<file path="src/rtl/rom_arbiter.sv">
// rom_arbiter: N-port read arbiter in front of a single-port synchronous ROM.
// One grant per cycle, round-robin or fixed priority. Each response is returned
// one cycle after its accept on a shared data bus, with a one-hot owner strobe.
module rom_arbiter #(
  parameter int unsigned NUM_PORTS  = 4,
  parameter int unsigned ADDR_WIDTH = 8,
  parameter int unsigned DATA_WIDTH = 8
) (
  input  logic                             clk,
  input  logic                             rst_n,
  input  logic [NUM_PORTS-1:0]             req_valid,
  input  logic [NUM_PORTS*ADDR_WIDTH-1:0]  req_addr,
  output logic [NUM_PORTS-1:0]             req_ready,
  output logic [NUM_PORTS-1:0]             rsp_valid,
  output logic [DATA_WIDTH-1:0]            rsp_data,
  input  logic                             fixed_prio,
  output logic [ADDR_WIDTH-1:0]            rom_addr,
  input  logic [DATA_WIDTH-1:0]            rom_data
);

  localparam int unsigned IDX_W = $clog2(NUM_PORTS);

  logic [IDX_W-1:0]     last_grant;
  logic [NUM_PORTS-1:0] rsp_owner;
  logic [NUM_PORTS-1:0] upper_mask;
  logic [NUM_PORTS-1:0] upper_req;
  logic [NUM_PORTS-1:0] grant;
  logic [IDX_W-1:0]     grant_idx;
  logic                 grant_any;

  // Isolate the lowest set bit of a request vector (one-hot result).
  function automatic logic [NUM_PORTS-1:0] lowest_one(input logic [NUM_PORTS-1:0] v);
    return v & (~v + NUM_PORTS'(1));
  endfunction

  // Ports strictly above the last grant have first round-robin priority.
  always_comb begin
    upper_mask = '0;
    for (int unsigned i = 0; i < NUM_PORTS; i++) begin
      upper_mask[i] = (IDX_W'(i) > last_grant);
    end
  end

  // Grant selection; nothing is granted while reset is held.
  always_comb begin
    upper_req = req_valid & upper_mask;
    grant     = '0;
    if (!rst_n) begin
      grant = '0;
    end else if (fixed_prio) begin
      grant = lowest_one(req_valid);
    end else if (|upper_req) begin
      grant = lowest_one(upper_req);
    end else begin
      grant = lowest_one(req_valid);
    end
  end

  // Encode the one-hot grant and steer the granted port's address to the ROM.
  always_comb begin
    grant_idx = '0;
    rom_addr  = '0;
    for (int unsigned i = 0; i < NUM_PORTS; i++) begin
      if (grant[i]) begin
        grant_idx = IDX_W'(i);
        rom_addr  = req_addr[i*ADDR_WIDTH +: ADDR_WIDTH];
      end
    end
  end

  assign grant_any = |grant;
  assign req_ready = grant;
  assign rsp_valid = rsp_owner;
  assign rsp_data  = rom_data;

  // Track response ownership and the round-robin pointer.
  always_ff @(posedge clk or negedge rst_n) begin
    if (!rst_n) begin
      rsp_owner  <= '0;
      last_grant <= IDX_W'(NUM_PORTS - 1);
    end else begin
      rsp_owner <= grant;
      if (grant_any) begin
        last_grant <= grant_idx;
      end
    end
  end

endmodule

</file>
<file path="config.mk">
export PLATFORM = asap7
export DESIGN_NAME = rom_arbiter
export DESIGN_NICKNAME = d
export VERILOG_FILES = /design/src/rtl/rom_arbiter.sv
export SDC_FILE = /design/constraint.sdc
export NUM_CORES = 1
export LEC_CHECK = 0
export CORE_MARGIN = 3
export CORE_UTILIZATION = 55
export CORNER = BC
export CTS_CLUSTER_SIZE = 20
export DETAILED_ROUTE_END_ITERATION = 8
export DONT_BUFFER_PORTS = 1
export PLACE_DENSITY = 0.76
export SETUP_SLACK_MARGIN = 5.0
export SLEW_MARGIN = 20
export SYNTH_ARGS = -nofsm -noshare
export SYNTH_HDL_FRONTEND = slang
export SYNTH_SLANG_ARGS = --single-unit
</file>
<file path="constraint.sdc">
# times in ps, capacitances in fF
create_clock -name clk -period 225 [get_ports clk]
set_clock_uncertainty 20 [all_clocks]
set_input_delay 45 -clock clk [delete_from_list [all_inputs] [get_ports clk]]
set_output_delay 45 -clock clk [all_outputs]
set_load 10 [all_outputs]
</file>
==> results of run 1 <==
## flip-flops by register name (all words and copies together) (netlist names)
register	count
last_grant	2
rsp_valid	4
## worst min-delay path by stage
stage	cells past startpoint	endpoint
after floorplan	0	last_grant[0]
after global placement	0	last_grant[1]
after detailed placement	0	last_grant[1]
after CTS	2	rsp_valid[0]
after global routing	2	rsp_valid[0]
final	2	rsp_valid[0]
## metal layers
metal / part of all wire / up-vias / track usage / routed length, µm
M1: - / 368 / - / -
M2: 0.30 / 461 / 0.0740 / 118
M3: 0.35 / 91 / 0.0604 / 138
M4: 0.20 / 44 / 0.0426 / 79
M5: 0.15 / 0 / 0.0382 / 59
M6: 0 / 0 / 0 / 0
M7: 0 / - / 0 / 0
## worst reg2reg max path, delay by kind of cell, from the launching register on
kind,cells,stage delay (ps)
buf+inv,3,43
simple gates,2,35
compound gates,3,62
flops,1,51
## area by class of cell
type,instances,area [µm²],area share
multi-input combinational,71,7.38,0.561
sequential,6,2.27,0.173
timing repair buffer,17,1.66,0.126
tap,30,0.875,0.0665
inverter,10,0.481,0.0366
tie,6,0.262,0.0200
clock buffer,3,0.219,0.0166
## through the flow
step / setup slack [ps] / std cells / instance area, µm² / power [mW] / setup TNS, ps
after floorplan: -23.6 / 111 / 11.8 / 0.234 / -189
final: -46.4 / 143 / 13.2 / 0.283 / -477
after global placement: -18.0 / 134 / 12.3 / 0.234 / -153
after CTS: -46.1 / 142 / 13.1 / 0.284 / -457
after detailed placement: -21.2 / 134 / 12.3 / 0.235 / -177
after global routing: -51.7 / 143 / 13.2 / 0.292 / -549
## logic make-up (layout without fill, tap and decap cells)
kind of cell           after synthesis  count (layout)  synth area share
DFF                                  6               6             0.199
and+or+nand+nor                     33              33             0.264
AOI/OAI and AO/OA                   37              38             0.351
other                                1               6           0.00383
buffers and inverters               29              30             0.181
## cell usage after synthesis, drive strengths merged
master      n
AND2        1
AND3       13
AND4        2
AO221       2
AOI21       1
BUF        19
DFFASRHQN   6
INV        10
NAND2       1
NOR2        5
OA21       32
OA211       1
OA31        1
OR2         2
OR3         9
TIEHI       1
## power breakdown
part,internal [mW],switching (mW),total [mW]
registers,0.0456,0.00986,0.0554
clock network,0.0177,0.0137,0.0314
logic,0.0809,0.115,0.196
## timing repair
action	CTS	global route
gates cloned	1	0
hold buffers	2	0
pin swaps	12	5
setup endpoints to repair	13	13
resized for setup	3	1
setup buffers	3	2
hold endpoints to repair	6	0
==> results.txt, run 1 <==
----------------------------------------------------
[Timing]
  Worst slew pin tran ... 67.5 ps
  PnR worst setup slack ... -46.4 ps
  RSZ-0062 raised after global routing ... yes
  Minimum period implied by the final worst setup slack ... ~270 ps
  F_max ... ~3700 MHz
  Final Max Tran Viols ... 0
  Number of failing hold endpoints at the final stage ... 0
  Relative slew slack ... 0.789
  Period Utilization, post-route ... 1.21
  Worst hold margin ... around 6.7 ps
  Count of endpoints failing setup in the final report ... 12

[Synth]
  Mean instance size in the synthesized netlist ... 0.108 µm²
  Yosys warning total ... 1
  Mapped Cells ... 106
  Dominant cell type by area after synthesis ... OA21x2
  Ranking of synthesized cells by area ... OA21x2 (29%), DFFASRHQNx1 (20%), AND3x1 (10%)
  Netlist area before placement ... ~11 µm²
  Fraction of synthesized cell area taken by the top area cell type ... 0.286
  Synth unique cells ... 21
  Count of state elements after synthesis ... 6
  Sequential element share of the synthesized area ... 0.199

[Routing]
  Via density per instance ... 6.74
  Residual antenna-violating net count after detailed routing ... 0
  1st-iter DRT viols ... 33
  Total vias in the final route ... 964
  WL/cell ... 2.77 µm
  Final Routed Wirelength ... 396 µm
  Number of detailed-route iterations in the first pass ... 2
  DRC violation count after routing ... 0

[Critical path]
  Required time reported for the critical path endpoint ... 160 ps
  Critical Path, Cell by Cell ... AOI21x1, OA31x2, AND4x2, OA21x2, OR3x2
  Worst endpoint data arrival time ... 206 ps
  Source of the critical timing path ... last_grant[0]
  Dominant delay contributor by cell family on the critical path ... compound AO/OA/AOI/OAI gates
  Reg-to-reg slack, setup ... between 0.4 and 0.5 ps
  Crit path to ... rom_addr[6]
  R2r endpoint ... last_grant[1]
  Startpoint of the most critical register-to-register path ... last_grant[0]
  Worst r2r path cells ... 8
  Slowest stage delay, CP ... 51 ps
  Critical path class ... reg2out
  Category of the worst setup path capture point ... output pin
  Number of cells on the critical path ... 5
  Slowest stage cell on the critical path ... DFFASRHQNx1
  Worst Setup Start Kind ... register
  Maximum fanout encountered on the critical timing path ... 9
  Number of buffer and inverter instances along the worst setup path ... 0

[Clocking]
  Maximum root-to-sink buffer count ... 2
  Clock insertion delay at the later pin of the skew report ... 26 ps
  Clk sink count ... 6
  Buffer type at the clock tree root ... BUFx2
  Clock transition at path regs ... 9 ps
  CTS tree ... done
  Num CTS Buffers ... 3
  H-tree levels ... 1

[Cells and area]
  Commonest cells after routing, fill and taps aside ... OA21x2 (32), AND3x1 (13), BUFx3 (11)
  Layout fillers ... 109
  Util after Layout ... 0.724
  Layout cell share with drive strength beyond 1 ... 0.611
  Number of nets in the layout ... between 150 and 200
  Ant diodes ... 0
  Area growth from synthesis to layout ... 15.2%
  Most common cell after layout, fill and taps aside ... OA21x2

[Floorplan]
  Starting density of the core ... 0.629
  Die ar. ... 111 µm²
  Core Box Area ... roughly 18 µm²
  Core Rows ... 15
  I/O pin count ... just over 70
  Width of the die ... 10.6 µm
  Die Ht ... 10.6 µm

[Min path]
  Path category of the worst min-delay check ... in2async

[GRT]
  Vias in the first global route ... just over 900
  Pin count of the biggest net entering global routing ... 12
  Overall overflow remaining after global route ... 0
  Gr usage total ... 0.0424
  Wire length of the first global-routing pass ... around 570 µm

[Flow run]
  Total of max-cap violations ... 0

[Power]
  Standby leakage power ... 9.51 nW
  Power per Cell Area ... approximately 21,000 mW/mm²
  Largest voltage drop on the vdd net ... 7.85 mV

[Placed design]
  Hpwl dp ... 332 µm
  Count of port buffers added during placement ... 0
  Gp weighted congestion ... 0.485

[Run status]
  Failing checks ... setup timing
  Result of the run ... finished with violations

----------------------------------------------------
Power figures use the tool's default switching activity.
==> run 2: changes to the inputs <==
--- a/config.mk
+++ b/config.mk
@@ -5,13 +5,16 @@
 export SDC_FILE = /design/constraint.sdc
 export NUM_CORES = 1
 export LEC_CHECK = 0
+export CELL_PAD_IN_SITES_DETAIL_PLACEMENT = 0
+export CELL_PAD_IN_SITES_GLOBAL_PLACEMENT = 2
 export CORE_MARGIN = 3
-export CORE_UTILIZATION = 55
+export CORE_UTILIZATION = 28
 export CORNER = BC
 export CTS_CLUSTER_SIZE = 20
 export DETAILED_ROUTE_END_ITERATION = 8
 export DONT_BUFFER_PORTS = 1
-export PLACE_DENSITY = 0.76
+export HOLD_SLACK_MARGIN = 8.0
+export PLACE_DENSITY_LB_ADDON = 0.1
 export SETUP_SLACK_MARGIN = 5.0
 export SLEW_MARGIN = 20
 export SYNTH_ARGS = -nofsm -noshare
==> results.txt, run 2 (synthesis results as in run 1) <==
----------------------------------------------------
[Timing]
  PnR worst setup slack ... -50.7 ps (-4.38 ps)
  Period Utilization, post-route ... 1.23 (+0.0195)
  Minimum period implied by the final worst setup slack ... 276 ps (+4.38 ps)
  Worst slew pin tran ... 66.9 ps (-0.572 ps)
  Final Max Tran Viols ... 0 (unchanged)
  Relative slew slack ... 0.791 (+0.00179)
  Number of failing hold endpoints at the final stage ... 0 (unchanged)
  Count of endpoints failing setup in the final report ... 13 (+1)
  Summed negative setup slack over all endpoints ... -507 ps (-29.5 ps)
  F_max ... 3630 MHz (-1.6%)
  RSZ-0062 raised after global routing ... yes

[Critical path]
  Cell repeated most along the worst path ... BUFx6f
  Number of buffer and inverter instances along the worst setup path ... 2 (+2)
  Worst Setup Start Kind ... register
  Reg-to-reg slack, setup ... -2 ps (-2 ps)
  Slowest stage delay, CP ... 51 ps (about the same)
  Critical Path, Cell by Cell ... NOR2x1, OR3x1, BUFx6f, BUFx6f, AND3x1, OA21x2, OR3x2
  Critical path class ... reg2out
  Dominant delay contributor by cell family on the critical path ... simple AND/OR/NAND/NOR gates
  Slowest stage cell on the critical path ... DFFASRHQNx1
  Category of the worst setup path capture point ... output pin
  Worst endpoint data arrival time ... 211 ps (+4 ps)
  Required time reported for the critical path endpoint ... 160 ps (about the same)
  Maximum fanout encountered on the critical timing path ... 4 (-5)

[Clocking]
  Buffer type at the clock tree root ... BUFx2
  Num CTS Buffers ... 3 (unchanged)
  Clock insertion delay at the later pin of the skew report ... 26 ps (about the same)
  H-tree levels ... 1 (unchanged)
  Maximum root-to-sink buffer count ... 2 (unchanged)
  Clock transition at path regs ... 9 ps (about the same)
  Clk sink count ... 6 (unchanged)
  CTS tree ... done

[Cells and area]
  Largest register FFs ... 4 (unchanged)
  Layout cell share with drive strength beyond 1 ... 0.644 (+0.0334)
  Number of nets in the layout ... 167 (+3.1%)
  Ant diodes ... 0 (unchanged)
  Most common cell after layout, fill and taps aside ... OA21x2
  Util after Layout ... 0.381 (-0.344)
  Commonest cells after routing, fill and taps aside ... OA21x2 (32), AND3x1 (12), INVx1 (9), BUFx3 (9)
  Area growth from synthesis to layout ... 25.2%

[Floorplan]
  I/O pin count ... 71 (unchanged)
  Core Rows ... 22 (+7)
  Core Box Area ... 37.5 µm² (+110%)
  Die ar. ... 153 µm² (+38%)
  Die Ht ... 12.4 µm (+17%)
  Width of the die ... 12.4 µm (+17%)
  Starting density of the core ... 0.304 (-0.325)

[Run status]
  Failing checks ... setup timing
  Result of the run ... finished with violations

[Power]
  Largest voltage drop on the vdd net ... 4.63 mV (-41%)
  Power per Cell Area ... 20,400 mW/mm² (-5.2%)
  Standby leakage power ... 10.3 nW (+8.8%)

[Routing]
  Number of detailed-route iterations in the first pass ... 2 (unchanged)
  Residual antenna-violating net count after detailed routing ... 0 (unchanged)
  WL/cell ... 2.86 µm (+3.2%)
  Via density per instance ... 6.39 (-5.2%)
  Final Routed Wirelength ... 463 µm (+17%)
  1st-iter DRT viols ... 9 (-73%)
  DRC violation count after routing ... 0 (unchanged)
  Total vias in the final route ... 1,035 (+7.4%)

[Placed design]
  Hpwl dp ... 370 µm (+12%)
  Count of port buffers added during placement ... 0 (unchanged)
  Gp weighted congestion ... 0.493 (+1.6%)

[GRT]
  Pin count of the biggest net entering global routing ... 12 (unchanged)
  Overall overflow remaining after global route ... 0 (unchanged)
  Gr usage total ... 0.0355 (-0.00692)
  Wire length of the first global-routing pass ... 639 µm (+13%)
  Vias in the first global route ... 978 (+6.3%)

[Min path]
  Path category of the worst min-delay check ... in2async

[Flow run]
  Total of max-cap violations ... 0 (unchanged)

----------------------------------------------------
[run 2: routing by layer]
| layer | global-route usage | routed length, µm | vias to the layer above |
|---|---|---|---|
| M7 | 0 | 0 | - |
| M6 | 0 | 0 | 0 |
| M4 | 0.0272 | 71 | 47 |
| M1 | - | - | 381 |
| M5 | 0.0388 | 80 | 0 |
| M2 | 0.0660 | 160 | 521 |
| M3 | 0.0487 | 150 | 86 |
[run 2: where the power goes]
part | switching, mW | total (mW) | internal, mW
Sequential | 0.00904 | 0.0546 | 0.0455
Clock | 0.0137 | 0.0313 | 0.0177
Combinational | 0.118 | 0.205 | 0.0870
[run 2: area by class of cell]
type,instances,area [µm²]
clock buffers,3,0.219
fillers,224,23.2
inverters,10,0.481
multi-input cells,72,7.52
flip-flops and latches,6,2.27
well taps,44,1.28
tie cells,6,0.262
repair buffers,21,2.25
[run 2: repair_timing]
| item | 4_1_cts | 5_1_grt |
|---|---|---|
| setup endpoints to repair | 14 | 14 |
| setup buffers | 4 | 0 |
| hold buffers | 4 | 0 |
| resized for setup | 9 | 0 |
| cloned | 2 | 0 |
| endpoints found under the hold margin | 6 | 0 |
| pin swaps | 16 | 3 |
[run 2: stage by stage]
step / cell area (µm²) / total power [mW] / instances / setup WS [ps] / hold slack (ps)
global placement: 12.9 / 0.243 / 149 / -27.5 / 3.36
finish: 14.3 / 0.291 / 162 / -50.7 / 17.8
CTS: 14.3 / 0.294 / 162 / -51.5 / 16.8
floorplan: 11.8 / 0.234 / 111 / -23.6 / -0.792
detailed placement: 12.9 / 0.242 / 149 / -26.8 / 3.49
global route: 14.3 / 0.302 / 162 / -58.1 / 17.2
[run 2: worst paths after layout]
path / startpoint / end / depth (start not counted)
setup / recovery: last_grant[0] / rom_addr[2] / 7
hold / removal: rst_n / last_grant[0] / 3
setup reg to reg: last_grant[0] / last_grant[1] / 7
hold reg to reg: last_grant[1] / last_grant[1] / 2
max in group asynchronous: rst_n / rsp_valid[2] / 4
min in group clk: req_valid[0] / rsp_valid[0] / 2
[run 2: worst reg2reg max path, stage by stage (launching register included)]
cell         delay, ps
DFFASRHQNx1         51
AOI21x1             13
OA31x2              29
AND4x2              39
BUFx6f              17
NOR2x2              10
INVx4               13
AO221x1             20
==> run 3: changes to the inputs <==
--- a/config.mk
+++ b/config.mk
@@ -14,7 +14,7 @@
 export DETAILED_ROUTE_END_ITERATION = 8
 export DONT_BUFFER_PORTS = 1
 export HOLD_SLACK_MARGIN = 8.0
-export PLACE_DENSITY_LB_ADDON = 0.1
+export PLACE_DENSITY = 0.86
 export SETUP_SLACK_MARGIN = 5.0
 export SLEW_MARGIN = 20
 export SYNTH_ARGS = -nofsm -noshare
==> results.txt, run 3 (synthesis results as in run 1) <==
----------------------------------------------------
[Cells and area]
  Area growth from synthesis to layout ... 16.5%
  Util after Layout ... 0.354 (-0.0264)
  Layout cell share with drive strength beyond 1 ... 0.618 (-0.0259)
  Commonest cells after routing, fill and taps aside ... OA21x2 (32), AND3x1 (12), INVx1 (9)
  Number of nets in the layout ... 159 (-4.8%)
  Largest register FFs ... 4 (unchanged)
  Layout fillers ... 202 (-9.8%)
  Sequential cell area in the final layout ... 2.27 µm² (unchanged)
  Area of the multi-input gates ... 7.29 µm² (-3.1%)
  Ant diodes ... 0 (unchanged)
  Most common cell after layout, fill and taps aside ... OA21x2

[Critical path]
  Category of the worst setup path capture point ... output pin
  Worst endpoint data arrival time ... 205 ps (-6 ps)
  Critical path class ... reg2out
  Dominant delay contributor by cell family on the critical path ... compound AO/OA/AOI/OAI gates
  Slowest stage delay, CP ... 51 ps (about the same)
  Worst Setup Start Kind ... register
  Slowest stage cell on the critical path ... DFFASRHQNx1
  Critical Path, Cell by Cell ... AOI21x1, OA31x2, AND4x2, OA21x2, OR3x2
  Number of buffer and inverter instances along the worst setup path ... 0 (-2)
  Maximum fanout encountered on the critical timing path ... 9 (+5)
  Required time reported for the critical path endpoint ... 160 ps (about the same)

[Power]
  Power per Cell Area ... 20,500 mW/mm² (+0.49%)
  Largest voltage drop on the vdd net ... 3.90 mV (-16%)
  Standby leakage power ... 9.20 nW (-11%)
  Post-layout power ... 272 µW (-6.5%)

[Timing]
  Count of endpoints failing setup in the final report ... 12 (-1)
  PnR worst setup slack ... -44.5 ps (+6.21 ps)
  F_max ... 3710 MHz (+2.3%)
  Period Utilization, post-route ... 1.20 (-0.0276)
  Final Max Tran Viols ... 0 (unchanged)
  Relative slew slack ... 0.791 (unchanged)
  RSZ-0062 raised after global routing ... yes
  Worst slew pin tran ... 66.9 ps (+0.0000916 ps)
  Number of failing hold endpoints at the final stage ... 0 (unchanged)
  Minimum period implied by the final worst setup slack ... 270 ps (-6.21 ps)

[Routing]
  M4 wire len ... 83 µm (+17%)
  Length of routed wiring on M2 ... 119 µm (-26%)
  Residual antenna-violating net count after detailed routing ... 0 (unchanged)
  DRC violation count after routing ... 0 (unchanged)
  Number of detailed-route iterations in the first pass ... 4 (+2)
  Via density per instance ... 6.23 (-2.4%)
  1st-iter DRT viols ... 16 (+7)
  WL/cell ... 2.75 µm (-3.7%)
  Total vias in the final route ... 960 (-7.2%)
  Detailed-routed wire length on M3 ... 139 µm (-7.3%)
  Final Routed Wirelength ... 424 µm (-8.4%)
  Uppermost layer routed ... M5

[Floorplan]
  Die Ht ... 12.4 µm (unchanged)
  Core Box Area ... 37.5 µm² (unchanged)
  I/O pin count ... 71 (unchanged)
  Width of the die ... 12.4 µm (unchanged)
  Die ar. ... 153 µm² (unchanged)
  Starting density of the core ... 0.304 (unchanged)
  Core Rows ... 22 (unchanged)

[Placed design]
  Count of port buffers added during placement ... 0 (unchanged)
  Worst setup slack after placement ... -32.7 ps (-5.98 ps)
  Hpwl dp ... 370 µm (-0.19%)
  Gp weighted congestion ... 0.504 (+2.2%)

[GRT]
  Pin count of the biggest net entering global routing ... 12 (unchanged)
  Wire length of the first global-routing pass ... 572 µm (-10%)
  Overall overflow remaining after global route ... 0 (unchanged)
  Gr usage total ... 0.0320 (-0.00347)
  Vias in the first global route ... 910 (-7.0%)

[Run status]
  Failing checks ... setup timing
  Result of the run ... finished with violations

[Clocking]
  H-tree levels ... 1 (unchanged)
  Clk sink count ... 6 (unchanged)
  Clock transition at path regs ... 9 ps (about the same)
  Num CTS Buffers ... 3 (unchanged)
  Maximum root-to-sink buffer count ... 2 (unchanged)
  CTS tree ... done
  Buffer type at the clock tree root ... BUFx2
  Clock insertion delay at the later pin of the skew report ... 26 ps (about the same)

[Min path]
  Path category of the worst min-delay check ... in2async

[Flow run]
  Total of max-cap violations ... 0 (unchanged)

----------------------------------------------------
[run 3: report_power, final]
part	switching, mW	internal, mW
logic	0.112	0.0745
registers	0.00911	0.0456
clock network	0.0135	0.0177
[run 3: metal layers]
metal / vias to the layer above / GRT usage
M1: 359 / -
M2: 470 / 0.0455
M3: 83 / 0.0444
M4: 48 / 0.0353
M5: 0 / 0.0402
M6: 0 / 0
M7: - / 0
[run 3: per-stage QoR]
step	cell area, µm²	std cells	TNS (ps)	hold slack, ps
after floorplan	11.8	111	-189	-0.792
after global placement	12.1	142	-269	2.69
after detailed placement	12.1	142	-304	3.04
after CTS	13.0	152	-442	17.0
after global routing	13.3	154	-529	17.1
final	13.3	154	-459	17.4
[run 3: what timing repair did]
| action | in CTS | in global routing |
|---|---|---|
| gates cloned | 1 | 0 |
| hold buffers | 4 | 0 |
| hold endpoints to repair | 6 | 0 |
| setup endpoints to repair | 14 | 13 |
| pin swaps | 14 | 7 |
| gates resized for setup | 3 | 4 |
| setup buffers | 2 | 2 |
[run 3: path summary, 6_finish.rpt]
check | startpoint | end | slack (ps) | depth (start not counted)
max | last_grant[0] | rom_addr[5] | -45 | 5
min | rst_n | last_grant[1] | 17 | 3
max reg2reg | last_grant[0] | last_grant[0] | 6 | 6
min reg2reg | last_grant[1] | last_grant[1] | 43 | 2
max in group asynchronous | rst_n | rsp_valid[3] | 139 | 4
min in group clk | req_valid[0] | rsp_valid[0] | 19 | 2
[run 3: area by class of cell]
class	count	area share
Tap cell	44	0.0965
Multi-Input combinational cell	70	0.548
Clock buffer	3	0.0164
Inverter	10	0.0362
Sequential cell	6	0.171
Timing Repair Buffer	15	0.112
Tie cell	6	0.0197
[run 3: worst min-delay path: cells and delay by family]
| family | cells | cell delay (ps) |
|---|---|---|
| buffers and inverters | 3 | 36 |
